$ cat src/rtl/sysref_period_monitor_if.sv
// Bus between the SYSREF capture stage, the period monitor, and its consumers.
// The master side drives the SYSREF level and the controls.
// The slave side (the monitor) returns the strobes and the lock/period status.
interface sysref_period_monitor_if #(
    parameter int CNT_W = 16,
    parameter int ERR_W = 8
);
    logic             sysref_adc;
    logic             enable;
    logic             clear_status;
    logic             sysref_pulse;
    logic             sysref_aligned;
    logic             locked;
    logic [CNT_W-1:0] ref_period;
    logic [CNT_W-1:0] last_period;
    logic             lock_lost;
    logic [ERR_W-1:0] err_count;
    logic [2:0]       state_dbg;

    modport master (
        output sysref_adc, enable, clear_status,
        input  sysref_pulse, sysref_aligned, locked, ref_period, last_period,
               lock_lost, err_count, state_dbg
    );

    modport slave (
        input  sysref_adc, enable, clear_status,
        output sysref_pulse, sysref_aligned, locked, ref_period, last_period,
               lock_lost, err_count, state_dbg
    );
endinterface

$ cat src/rtl/sysref_period_monitor.sv
// SYSREF period monitor. It detects rising edges of the captured SYSREF level
// and measures the spacing between them in pl_clk cycles. After enough
// consecutive in-tolerance periods it declares lock, and from then on it
// emits an aligned strobe for each good edge. It records mismatches and
// missing edges in sticky and saturating status registers.
module sysref_period_monitor #(
    parameter int CNT_W      = 16,
    parameter int MAX_PERIOD = 4096,
    parameter int LOCK_COUNT = 4,
    parameter int TOL        = 1,
    parameter int ERR_W      = 8
) (
    input logic                     pl_clk,
    input logic                     rst,
    sysref_period_monitor_if.slave  bus
);

    typedef enum logic [2:0] {
        IDLE    = 3'd0,
        ACQUIRE = 3'd1,
        MEASURE = 3'd2,
        VERIFY  = 3'd3,
        LOCKED  = 3'd4
    } state_t;

    localparam int               MC_W    = $clog2(LOCK_COUNT + 1);
    localparam logic [CNT_W-1:0] CNT_MAX = '1;
    localparam logic [CNT_W-1:0] TO_CNT  = CNT_W'(MAX_PERIOD);
    localparam logic [ERR_W-1:0] ERR_MAX = '1;

    state_t           state, state_next;
    logic             s_d;
    logic             rise;
    logic             en;
    logic [CNT_W-1:0] cnt;
    logic             timeout;
    logic [CNT_W:0]   diff;
    logic [CNT_W:0]   abs_diff;
    logic             match;
    logic [MC_W-1:0]  match_cnt;
    logic             verify_done;

    logic             load_ref;
    logic             inc_match;
    logic             upd_last;
    logic             aligned_evt;
    logic             err_evt;

    logic             pulse_q;
    logic             aligned_q;
    logic             locked_q;
    logic [CNT_W-1:0] ref_q;
    logic [CNT_W-1:0] last_q;
    logic             lost_q;
    logic [ERR_W-1:0] err_q;

    assign en          = bus.enable;
    assign rise        = bus.sysref_adc & ~s_d;
    assign timeout     = (cnt == TO_CNT) && !rise;
    // The extra bit keeps a short period from wrapping around and looking like a match.
    assign diff        = {1'b0, cnt} - {1'b0, ref_q};
    assign abs_diff    = diff[CNT_W] ? -diff : diff;
    assign match       = abs_diff <= (CNT_W+1)'(TOL);
    assign verify_done = (int'(match_cnt) + 1) >= (LOCK_COUNT - 1);

    // Edge history and period counter; the counter restarts at 1 on every rise.
    always_ff @(posedge pl_clk or posedge rst) begin
        if (rst) begin
            s_d <= 1'b0;
            cnt <= '0;
        end else begin
            s_d <= bus.sysref_adc;
            if (rise)
                cnt <= CNT_W'(1);
            else if (cnt != CNT_MAX)
                cnt <= cnt + CNT_W'(1);
        end
    end

    // State register.
    always_ff @(posedge pl_clk or posedge rst) begin
        if (rst)
            state <= IDLE;
        else
            state <= state_next;
    end

    // Next-state logic: a disable always wins, and any failure falls back to ACQUIRE.
    always_comb begin
        state_next = state;
        if (!en) begin
            state_next = IDLE;
        end else begin
            case (state)
                IDLE:    state_next = ACQUIRE;
                ACQUIRE: if (rise) state_next = MEASURE;
                MEASURE: begin
                    if (rise)
                        state_next = (LOCK_COUNT > 1) ? VERIFY : LOCKED;
                    else if (timeout)
                        state_next = ACQUIRE;
                end
                VERIFY: begin
                    if (rise && match && verify_done)
                        state_next = LOCKED;
                    else if (timeout)
                        state_next = ACQUIRE;
                end
                LOCKED: begin
                    if ((rise && !match) || timeout)
                        state_next = ACQUIRE;
                end
                default: state_next = IDLE;
            endcase
        end
    end

    // Decode per-cycle datapath actions from the current state and edge events.
    always_comb begin
        load_ref    = 1'b0;
        inc_match   = 1'b0;
        upd_last    = 1'b0;
        aligned_evt = 1'b0;
        err_evt     = 1'b0;
        if (en) begin
            case (state)
                MEASURE: begin
                    load_ref = rise;
                    upd_last = rise;
                end
                VERIFY: begin
                    load_ref  = rise && !match;
                    inc_match = rise && match;
                    upd_last  = rise;
                end
                LOCKED: begin
                    upd_last    = rise;
                    aligned_evt = rise && match;
                    err_evt     = (rise && !match) || timeout;
                end
                default: ;
            endcase
        end
    end

    // Registered strobes, match tracking and period capture.
    always_ff @(posedge pl_clk or posedge rst) begin
        if (rst) begin
            pulse_q   <= 1'b0;
            aligned_q <= 1'b0;
            locked_q  <= 1'b0;
            match_cnt <= '0;
            ref_q     <= '0;
            last_q    <= '0;
        end else begin
            pulse_q   <= en && rise;
            aligned_q <= aligned_evt;
            locked_q  <= (state_next == LOCKED);
            if (!en || load_ref)
                match_cnt <= '0;
            else if (inc_match)
                match_cnt <= match_cnt + MC_W'(1);
            if (load_ref)
                ref_q <= cnt;
            if (upd_last)
                last_q <= cnt;
        end
    end

    // Sticky loss flag and saturating error count; a new error beats a clear in the same cycle.
    always_ff @(posedge pl_clk or posedge rst) begin
        if (rst) begin
            lost_q <= 1'b0;
            err_q  <= '0;
        end else if (err_evt) begin
            lost_q <= 1'b1;
            if (bus.clear_status)
                err_q <= ERR_W'(1);
            else if (err_q != ERR_MAX)
                err_q <= err_q + ERR_W'(1);
        end else if (bus.clear_status) begin
            lost_q <= 1'b0;
            err_q  <= '0;
        end
    end

    assign bus.sysref_pulse   = pulse_q;
    assign bus.sysref_aligned = aligned_q;
    assign bus.locked         = locked_q;
    assign bus.ref_period     = ref_q;
    assign bus.last_period    = last_q;
    assign bus.lock_lost      = lost_q;
    assign bus.err_count      = err_q;
    assign bus.state_dbg      = state;

endmodule

$ cat src/flat_wrapper.sv
// flat-port wrapper written by rule: the top's interface ports become plain ports
module sysref_period_monitor_flat 
#(
    parameter int CNT_W      = 16,
    parameter int MAX_PERIOD = 4096,
    parameter int LOCK_COUNT = 4,
    parameter int TOL        = 1,
    parameter int ERR_W      = 8
)
  (pl_clk, rst, bus_sysref_adc, bus_enable, bus_clear_status, bus_sysref_pulse, bus_sysref_aligned, bus_locked, bus_ref_period, bus_last_period, bus_lock_lost, bus_err_count, bus_state_dbg);
  sysref_period_monitor_if #(.CNT_W(CNT_W), .ERR_W(ERR_W)) bus_i ();
  input logic pl_clk;
  input logic rst;
  input wire logic [$bits(bus_i.sysref_adc)-1:0] bus_sysref_adc;
  input wire logic [$bits(bus_i.enable)-1:0] bus_enable;
  input wire logic [$bits(bus_i.clear_status)-1:0] bus_clear_status;
  output wire logic [$bits(bus_i.sysref_pulse)-1:0] bus_sysref_pulse;
  output wire logic [$bits(bus_i.sysref_aligned)-1:0] bus_sysref_aligned;
  output wire logic [$bits(bus_i.locked)-1:0] bus_locked;
  output wire logic [$bits(bus_i.ref_period)-1:0] bus_ref_period;
  output wire logic [$bits(bus_i.last_period)-1:0] bus_last_period;
  output wire logic [$bits(bus_i.lock_lost)-1:0] bus_lock_lost;
  output wire logic [$bits(bus_i.err_count)-1:0] bus_err_count;
  output wire logic [$bits(bus_i.state_dbg)-1:0] bus_state_dbg;
  assign bus_i.sysref_adc = bus_sysref_adc;
  assign bus_i.enable = bus_enable;
  assign bus_i.clear_status = bus_clear_status;
  assign bus_sysref_pulse = bus_i.sysref_pulse;
  assign bus_sysref_aligned = bus_i.sysref_aligned;
  assign bus_locked = bus_i.locked;
  assign bus_ref_period = bus_i.ref_period;
  assign bus_last_period = bus_i.last_period;
  assign bus_lock_lost = bus_i.lock_lost;
  assign bus_err_count = bus_i.err_count;
  assign bus_state_dbg = bus_i.state_dbg;
  sysref_period_monitor #(.CNT_W(CNT_W), .MAX_PERIOD(MAX_PERIOD), .LOCK_COUNT(LOCK_COUNT), .TOL(TOL), .ERR_W(ERR_W)) u_core (.pl_clk(pl_clk), .rst(rst), .bus(bus_i));
endmodule
$ cat config.mk
export PLATFORM = asap7
export DESIGN_NAME = sysref_period_monitor_flat
export DESIGN_NICKNAME = d
export VERILOG_FILES = /design/src/rtl/sysref_period_monitor_if.sv /design/src/rtl/sysref_period_monitor.sv /design/src/flat_wrapper.sv
export SDC_FILE = /design/constraint.sdc
export NUM_CORES = 1
export LEC_CHECK = 0
export BUFFER_PORTS_ARGS = -buffer_cell BUFx3_ASAP7_75t_R
export CAP_MARGIN = 10
export CORE_MARGIN = 1
export CORE_UTILIZATION = 45
export CORNER = TC
export DETAILED_ROUTE_END_ITERATION = 6
export GPL_ROUTABILITY_DRIVEN = 0
export PLACE_DENSITY = 0.66
export SLEW_MARGIN = 20
export SYNTH_ARGS = -nofsm -noshare
export SYNTH_HDL_FRONTEND = slang
export SYNTH_SLANG_ARGS = --single-unit
$ cat constraint.sdc
# times in ps, capacitances in fF
create_clock -name pl_clk -period 1110 [get_ports pl_clk]
set_input_delay 277.5 -clock pl_clk [delete_from_list [all_inputs] [get_ports pl_clk]]
set_output_delay 277.5 -clock pl_clk [all_outputs]
set_load 1 [all_outputs]
==> flow_summary_export.csv, run 1 <==
group,metric,value,unit
floorplanning,die_area,213,sq um
setup_path,cp-end-kind,"flop",
sta,setup_ws,467,ps
place,portBuffers,51,
sta,hold_viol,0,
power,ir_drop,0.967,mV
drt,drt_pass1_iterations,4,
synthesis,synth_seq_cells,66,
setup_path,critical_path.endpoint,"u_core.bus.err_count[0]$_DFFE_PP0P_",
setup_path,cp.depth,13,
sta,grt_setup_unrepaired,"false",
sta,fmax,1.55,GHz
setup_path,required,1167,ps
drt,final_antenna_net_count,0,
power,seqPwrFrac,0.277,
global_routing,gr-total-overflow,0,
global_routing,grt_pass1_wl,2.27,mm
setup_path,rrSetupSlack,467,ps
drt,num_vias,5110,
outcome,status,"finished, final reports clean",
floorplanning,die_h,14.6,um
layout,drive_gt1_frac,0.359,
synthesis,synth.avg_cell_area,0.135,sq um
global_routing,grt_max_degree,67,
cts,postCtsSetupBuffers,0,
cts,postCtsHoldBufs,0,
power,pwr-share-clk,0.192,
cts,cts_sinks,66,
power,internal-power,0.184,mW
cts,cts_buffer_depth,2,
floorplanning,die_w,14.6,um
hold_path,holdCritPathClass,"flop to flop",
global_routing,grt_pass1_vias,4723,
floorplanning,io_pins,52,
power,power.leakage,61.6,nW
cts,path_clk_slew,23,ps
layout,antenna_cells,0,
drt,initialDrtViolationCount,153,
power,power_density,3660,nW/um^2
sta,period_needed,643,ps
setup_path,cp-start-kind,"flop",
synthesis,syn-instance-count,529,
synthesis,synth_cell_types,44,
drt,post_drt_wl_per_cell,1.96,um
synthesis,syn_area,71.4,sq um
power,power_switching,0.113,mW
sta,fin_tns_setup,0,ps
power,switching_share,0.379,
sta,fin_crit_sh,0.580,
setup_path,critPathLaunch,"u_core.cnt[1]$_DFFE_PP0P_",
setup_path,r2r-start,"u_core.cnt[1]$_DFFE_PP0P_",
setup_path,crit_fanout,23,
cts,cts_buffers,9,
sta,worstMarginPinSlew,220,ps
synthesis,synthTopCellsByArea,"DFFASRHQNx1 (35%), XNOR2x2 (6.5%), OA21x2 (6.4%)",
cts,cts_tree,"done",
layout,area_growth,13.4,%
cts,clk_latency,63,ps
setup_path,reg2reg_to,"u_core.bus.err_count[0]$_DFFE_PP0P_",
synthesis,synth_top_area_cell,"DFFASRHQNx1",
cts,cts_resized,0,
synthesis,yosysMostFrequentCell,"INVx1",
sta,relSlewSlack,0.313,
cts,htreeDepth,3,
place,post-place-ws,473,ps
sta,fin_skew,3.95,ps
synthesis,synth_seq_area_share,0.350,
power,combPwrFrac,0.531,
floorplanning,initial_core_util,0.459,
drt,finalWirelength,1.43,mm
setup_path,path_class,"flop to flop",
synthesis,dominantRegCellSynth,"DFFASRHQNx1",
synthesis,ys_top_cells_by_count,"INVx1 (70), DFFASRHQNx1 (66), OA21x2 (45)",
cts,root_buffer,"BUFx4",
layout,nets,636,
setup_path,rr_worst_depth,13,
drt,vias_per_cell,7.03,
global_routing,track_usage,0.0829,
setup_path,cp_cell_sequence,"INVx1, FAx1, INVx1, MAJx2, MAJx2, AO32x1, XOR2x2, OR5x1, OR5x1, AOI221x1, AND5x2, NOR2x1, AO32x1",
floorplanning,core,156,sq um
synthesis,async_reset_ff_frac,1.00,
sta,slew_violations,0,
setup_path,cp_slowest_cell,"DFFASRHQNx1",
floorplanning,row_count,46,
flow_run,max_cap_violations,0,
layout,fillers,871,
place,dp_hpwl,1.08,mm
setup_path,cp_slowest_stage_delay,83,ps
setup_path,path_delay_family,"simple AND/OR/NAND/NOR gates",
drt,post-route-drc-count,0,
synthesis,synth_warnings,1,
setup_path,path_buf_inv,2,
synthesis,synth_top_area_frac,0.350,
sta,finalSetupViolations,0,
setup_path,critical_path_arrival,701,ps
## power groups by stage
stage	sequential, mW	clock [mW]	combinational, mW
6_report	0.0822	0.0568	0.158
4_1_cts	0.0822	0.0576	0.158
3_3_place_gp	0.0835	0	0.156
2_1_floorplan	0.0811	0	0.132
3_5_place_dp	0.0838	0	0.157
5_1_grt	0.0832	0.0602	0.165
## per-layer routing
layer	GRT usage	routed length, um	up-vias	part of all wire
M6	0	0	0	0
M7	0	0	-	0
M3	0.176	742	259	0.52
M2	0.181	539	2873	0.38
M1	-	-	1944	-
M4	0.0234	114	32	0.080
M5	0.0216	30	2	0.021
## kinds of logic after synthesis
kind of cell,share of synthesized area
compound gates,0.212
xor+xnor,0.0882
fa+ha+maj,0.0157
buf+inv,0.0798
flops,0.350
other cells,0.000612
simple gates,0.253
## sequential cells by signal, indices dropped and copies added, names as in the netlist, 2 cells and up
name and cells:
u_core.bus.last_period 16, u_core.bus.ref_period 16, u_core.cnt 16, u_core.bus.err_count 8, u_core.match_cnt 3, u_core.bus.state_dbg 2
## worst min-delay path, delay by kind of cell, from the launching register on
family	cells	cell delay, ps
DFF	1	54
AOI/OAI and AO/OA	1	20
buffers and inverters	1	10
## worst min-delay path by stage
stage | from | end | slack [ps] | cells past startpoint
3_5_place_dp | u_core.bus.lock_lost$_DFFE_PP0P_ | u_core.bus.lock_lost$_DFFE_PP0P_ | 70 | 2
4_1_cts | u_core.bus.lock_lost$_DFFE_PP0P_ | u_core.bus.lock_lost$_DFFE_PP0P_ | 70 | 2
6_report | u_core.bus.lock_lost$_DFFE_PP0P_ | u_core.bus.lock_lost$_DFFE_PP0P_ | 69 | 2
2_1_floorplan | u_core.bus.err_count[6]$_DFFE_PP0P_ | u_core.bus.err_count[6]$_DFFE_PP0P_ | 67 | 1
5_1_grt | u_core.bus.lock_lost$_DFFE_PP0P_ | u_core.bus.lock_lost$_DFFE_PP0P_ | 73 | 2
3_3_place_gp | u_core.bus.lock_lost$_DFFE_PP0P_ | u_core.bus.lock_lost$_DFFE_PP0P_ | 69 | 2
## layout by cell type (no fill, tap or decap), drive strengths merged, types with 8 or more instances in the layout
cell       count
AO21          25
OA21          45
TIEHI         66
OR3           30
AO32          11
DFFASRHQN     66
INV           75
XOR2           8
AND4          11
AND3          18
XNOR2         31
OAI21          9
OR5            8
AND2          38
BUF           66
OR2           14
NAND2         41
## area by class of cell
cell class	count	area (sq um)	share of cell area
inverters	73	3.25	0.0401
well taps	92	2.68	0.0331
clock buffers	14	1.81	0.0223
multi-input cells	362	40.6	0.502
clock inverters	2	0.160	0.00198
flip-flops and latches	66	25.0	0.309
repair buffers	52	4.55	0.0562
tie cells	66	2.89	0.0356
## stage by stage
step	utilization	instances	hold WS [ps]	instance area [sq um]	power (mW)
2_1_floorplan	-	594	66.5	74.3	0.213
3_3_place_gp	0.508	711	68.8	79.0	0.240
3_5_place_dp	0.508	711	70.5	79.0	0.241
4_1_cts	0.521	727	70.1	81.0	0.298
5_1_grt	0.521	727	73.2	81.0	0.308
6_report	0.521	727	69.1	81.0	0.297
Note: power is estimated with default switching activity, not from simulation.
==> run 2: changes to the inputs <==
Settings changed: ABC_AREA from default to 1.
Clock period 1110 ps to 630 ps, I/O delays scaled along.
==> run 2 against run 1 <==
  * Critical path type unchanged
  * Maximum frequency increased by 12%
  * Critical path depth is 4 higher
  * Synthesized cell count increased by 14%
  * Clock power grew 54%
  * Largest cell class unchanged
  * Combinational power rose to 2.6 times the previous value
==> flow_summary_export.csv, run 2 <==
group,metric,value,unit
sta,hold_viol,0,
layout,seq_area,25.0,sq um
sta,finalSetupViolations,0,
synthesis,syn_area,75.5,sq um
layout,fin_util,0.526,
layout,antenna_cells,0,
synthesis,synth_cell_types,36,
cts,cts_sinks,66,
sta,period_needed,575,ps
synthesis,synth.avg_cell_area,0.125,sq um
sta,slew_violations,0,
synthesis,async_reset_ff_frac,1.00,
setup_path,crit_fanout,18,
cts,root_buffer,"BUFx4",
synthesis,synth_seq_cells,66,
cts,clk_latency,64,ps
synthesis,yosysMostFrequentCell,"INVx1",
floorplanning,die_h,15.0,um
synthesis,syn-instance-count,604,
cts,htreeDepth,3,
power,power.leakage,70.1,nW
place,portBuffers,51,
sta,grt_setup_unrepaired,"false",
cts,cts_resized,0,
layout,fillers,908,
place,post_dp_cell_area,84.5,sq um
layout,nets,728,
cts,cts_buffer_depth,2,
sta,fin_crit_sh,0.913,
global_routing,grt_pass1_wl,2.26,mm
cts,cts_buffers,9,
drt,finalWirelength,1.36,mm
setup_path,cp-end-kind,"flop",
global_routing,track_usage,0.0771,
layout,final_cell_count_no_fill,820,
setup_path,cp_slowest_stage_delay,81,ps
layout,multi_input_area,43.7,sq um
place,dp.cells,805,
setup_path,path_class,"flop to flop",
setup_path,cp_cell_sequence,"INVx2, FAx1, INVx1, AOI21x1, OAI21x1, AOI21x1, OAI21x1, INVx2, NAND2x1, NAND3x1, XOR2x2, NOR3x1, AO21x2, OR2x2, BUFx6f, NAND2x1, OAI21x1",
drt,initialDrtViolationCount,56,
synthesis,synth_seq_area_share,0.331,
floorplanning,row_count,47,
sta,fmax,1.74,GHz
layout,final_area,86.1,sq um
place,dp_hpwl,1.12,mm
setup_path,cp-start-kind,"flop",
setup_path,critical_path_arrival,632,ps
power,power_density,7110,nW/um^2
cts,cts_tree,"done",
floorplanning,die_w,15.0,um
setup_path,path_delay_family,"compound AO/OA/AOI/OAI gates",
synthesis,synth_top_area_cell,"DFFASRHQNx1",
global_routing,gr-total-overflow,0,
cts,path_clk_slew,22,ps
drt,num_vias,5077,
sta,hold_ws,56.1,ps
synthesis,dominantRegCellSynth,"DFFASRHQNx1",
sta,worstMarginPinSlew,189,ps
sta,relSlewSlack,0.409,
synthesis,synth_top_area_frac,0.331,
drt,vias_per_cell,6.19,
layout,area_growth,14.1,%
outcome,status,"finished, final reports clean",
floorplanning,die_area,224,sq um
hold_path,holdCritPathClass,"flop to flop",
cts,postCtsSetupBuffers,0,
drt,post_drt_wl_per_cell,1.66,um
setup_path,path_buf_inv,4,
synthesis,synthTopCellsByArea,"DFFASRHQNx1 (33%), NOR2x1 (8.7%), OAI21x1 (8.3%)",
power,power,0.613,mW
global_routing,grt_max_degree,43,
floorplanning,core,164,sq um
layout,final_cell_mix,"INVx1 (105), NOR2x1 (75), DFFASRHQNx1 (66), TIEHIx1 (66), NAND2x1 (64)",
setup_path,cp_slowest_cell,"DFFASRHQNx1",
synthesis,ys_top_cells_by_count,"INVx1 (106), NOR2x1 (75), DFFASRHQNx1 (66)",
drt,final_antenna_net_count,0,
drt,dr_wl_m4,82,um
sta,fin_skew,4.90,ps
place,post-place-ws,58.0,ps
floorplanning,initial_core_util,0.461,
drt,wl_m2,582,um
layout,drive_gt1_frac,0.238,
power,ir_drop,1.87,mV
global_routing,grt_pass1_vias,4765,
setup_path,path_common_cell,"OAI21x1",
setup_path,required,687,ps
synthesis,synth_warnings,1,
drt,post-route-drc-count,0,
drt,routed-wl-m3,658,um
sta,fin_tns_setup,0,ps
flow_run,max_cap_violations,0,
drt,drt_pass1_iterations,3,
cts,postCtsHoldBufs,0,
layout,final_common_cell,"INVx1",
floorplanning,io_pins,52,
sta,setup_ws,54.8,ps
-- run 2: cell types whose count changed after synthesis, moves of 16 or more --
cell,previous run,this run
AO21x1,25,41
AOI21x1,4,32
INVx1,70,106
NAND2x1,41,64
NOR2x1,6,75
OA21x2,45,7
OAI21x1,9,54
OR3x1,30,7
XNOR2x2,29,10
XOR2x2,7,34
-- run 2: area by class of cell --
type | count | share of cell area
clock buffers | 12 | 0.0159
inverters | 115 | 0.0603
flip-flops and latches | 66 | 0.291
well taps | 94 | 0.0318
tie cells | 66 | 0.0335
clock inverters | 3 | 0.00322
repair buffers | 56 | 0.0576
multi-input cells | 408 | 0.507
-- run 2: path summary, 6_finish.rpt --
| kind | depth (start not counted) | startpoint | slack (ps) | endpoint |
|---|---|---|---|---|
| max reg2reg | 17 | u_core.cnt[1]$_DFFE_PP0P_ | 55 | u_core.bus.ref_period[0]$_DFFE_PP0P_ |
| min in group asynchronous | 2 | rst | 133 | u_core.bus.lock_lost$_DFFE_PP0P_ |
| min reg2reg | 1 | u_core.bus.err_count[4]$_DFFE_PP0P_ | 56 | u_core.bus.err_count[4]$_DFFE_PP0P_ |
| min | 1 | u_core.bus.err_count[4]$_DFFE_PP0P_ | 56 | u_core.bus.err_count[4]$_DFFE_PP0P_ |
| max | 17 | u_core.cnt[1]$_DFFE_PP0P_ | 55 | u_core.bus.ref_period[0]$_DFFE_PP0P_ |
| max in group asynchronous | 3 | rst | 379 | u_core.cnt[0]$_DFFE_PP0P_ |
-- run 2: per-layer routing --
metal,GRT usage,share of wire,vias to the layer above
M1,-,-,2054
M2,0.185,0.43,2788
M3,0.149,0.48,190
M4,0.0218,0.060,45
M5,0.0213,0.029,0
M6,0,0,0
M7,0,0,-
-- run 2: cell families (layout without fill, tap and decap cells) --
group                      after synthesis  after routing  synth area share
AOI/OAI and AO/OA                      141            141             0.202
xor gates and xnor gates                45             45            0.0958
adders and majority gates                2              2           0.00444
buffers and inverters                  129            186            0.0896
DFF                                     66             66             0.331
other                                    1             66          0.000579
and+or+nand+nor                        220            220             0.276
-- run 2: where the power goes --
group,switching [mW],internal [mW],leakage (nW)
registers,0.0153,0.105,10.3
clock network,0.0459,0.0416,2.02
logic,0.243,0.162,57.7
==> run 3: changes to the inputs <==
Settings changed: ABC_AREA 1 to default.
==> run 3 against run 2 <==
  * Non-clock buffer count up 3
  * Global-route usage increased by 0.90 points
  * Sequential cell count did not move
  * Register-to-register slack worse by 29 ps
  * Cell count decreased by 10%
  * Final area is 5.4% lower
  * Critical path depth down 2
  * Critical path type unchanged
==> flow_summary_export.csv, run 3 (synthesized netlist as in run 1, its figures left out) <==
group,metric,value,unit
outcome,status,"finished, final reports clean",
power,power,0.521,mW
global_routing,grt_pass1_wl,2.37,mm
cts,path_clk_slew,25,ps
layout,fin_util,0.524,
global_routing,gr-total-overflow,0,
sta,worstMarginPinSlew,204,ps
floorplanning,die_w,14.6,um
drt,final_antenna_net_count,0,
drt,post-route-drc-count,0,
power,power_density,6390,nW/um^2
cts,clk_latency,66,ps
setup_path,cp-end-kind,"flop",
setup_path,path_class,"flop to flop",
setup_path,required,679,ps
layout,final_common_cell,"INVx1",
sta,fin_skew,5.33,ps
setup_path,cp-start-kind,"flop",
place,dp_hpwl,1.12,mm
layout,fillers,840,
global_routing,grt_pass1_vias,4844,
flow_run,max_cap_violations,0,
sta,hold_viol,0,
place,post_dp_cell_area,79.7,sq um
floorplanning,initial_core_util,0.459,
cts,cts_sinks,66,
cts,cts_tree,"done",
drt,vias_per_cell,7.04,
sta,finalSetupViolations,0,
sta,fin_tns_setup,0,ps
place,dp.cells,718,
cts,cts_buffer_depth,2,
drt,drt_pass1_iterations,4,
floorplanning,row_count,46,
global_routing,grt_max_degree,45,
sta,grt_setup_unrepaired,"false",
layout,antenna_cells,0,
layout,nets,644,
sta,fmax,1.65,GHz
layout,drive_gt1_frac,0.365,
drt,finalWirelength,1.49,mm
drt,post_drt_wl_per_cell,2.02,um
floorplanning,core,156,sq um
power,power.leakage,62.2,nW
sta,fin_crit_sh,0.960,
cts,root_buffer,"BUFx4",
setup_path,crit_fanout,11,
cts,postCtsHoldBufs,0,
cts,postCtsSetupBuffers,0,
place,portBuffers,51,
floorplanning,io_pins,52,
cts,cts_buffers,9,
drt,num_vias,5175,
layout,final_cell_count_no_fill,735,
floorplanning,die_area,213,sq um
layout,final_cell_mix,"INVx1 (69), DFFASRHQNx1 (66), TIEHIx1 (66)",
floorplanning,die_h,14.6,um
setup_path,rrSetupSlack,25,ps
setup_path,critical_path_arrival,653,ps
sta,slew_violations,0,
sta,period_needed,605,ps
power,ir_drop,1.75,mV
cts,cts_resized,0,
cts,htreeDepth,3,
global_routing,track_usage,0.0861,
sta,relSlewSlack,0.363,
layout,area_growth,14.1,%
hold_path,holdCritPathClass,"flop to flop",
layout,final_area,81.5,sq um
drt,initialDrtViolationCount,127,
## run 3: per-stage QoR
step / hold slack (ps) / setup WS [ps]
after global routing: 70.9 / 7.83
after floorplan: 66.5 / 51.8
after CTS: 68.6 / 20.8
after detailed placement: 69.3 / 21.0
final: 68.2 / 25.4
after global placement: 68.6 / 34.1
## run 3: worst paths after layout
kind | from | end | cells after the start
setup / recovery | u_core.bus.ref_period[0]$_DFFE_PP0P_ | u_core.bus.ref_period[4]$_DFFE_PP0P_ | 15
hold / removal | u_core.bus.lock_lost$_DFFE_PP0P_ | u_core.bus.lock_lost$_DFFE_PP0P_ | 2
setup reg to reg | u_core.bus.ref_period[0]$_DFFE_PP0P_ | u_core.bus.ref_period[4]$_DFFE_PP0P_ | 15
hold reg to reg | u_core.bus.lock_lost$_DFFE_PP0P_ | u_core.bus.lock_lost$_DFFE_PP0P_ | 2
max in group asynchronous | rst | u_core.bus.last_period[6]$_DFFE_PP0P_ | 3
min in group asynchronous | rst | u_core.match_cnt[0]$_DFFE_PP0P_ | 2
## run 3: final cells by class
class / instances / area, sq um / area share
multi-input combinational: 363 / 40.8 / 0.500
sequential: 66 / 25.0 / 0.307
timing repair buffer: 59 / 5.16 / 0.0633
inverter: 73 / 3.25 / 0.0399
tie: 66 / 2.89 / 0.0354
tap: 92 / 2.68 / 0.0329
clock buffer: 10 / 1.12 / 0.0138
clock inverter: 6 / 0.598 / 0.00734
## run 3: power by group
group          switching [mW]  internal, mW  leakage (nW)
combinational           0.135         0.152          49.7
clock                  0.0528        0.0379          2.12
sequential             0.0209         0.122          10.4
## run 3: worst max-delay path, stage by stage (launching register included)
cell	delay (ps)
DFFASRHQNx1	69
INVx2	19
NAND2x1	14
FAx1	30
INVx1	17
MAJx2	30
MAJx2	33
AO21x1	40
XOR2x2	37
OR5x1	60
OR5x1	56
AOI221x1	35
AND5x2	62
BUFx3	36
OR3x1	20
OA21x2	22
## run 3: metal layers
layer / GRT usage / wire length [um] / vias to the layer above
M7: 0 / 0 / -
M6: 0 / 0 / 0
M5: 0.0205 / 30 / 0
M4: 0.0243 / 125 / 43
M3: 0.182 / 773 / 260
M2: 0.191 / 556 / 2909
M1: - / - / 1963
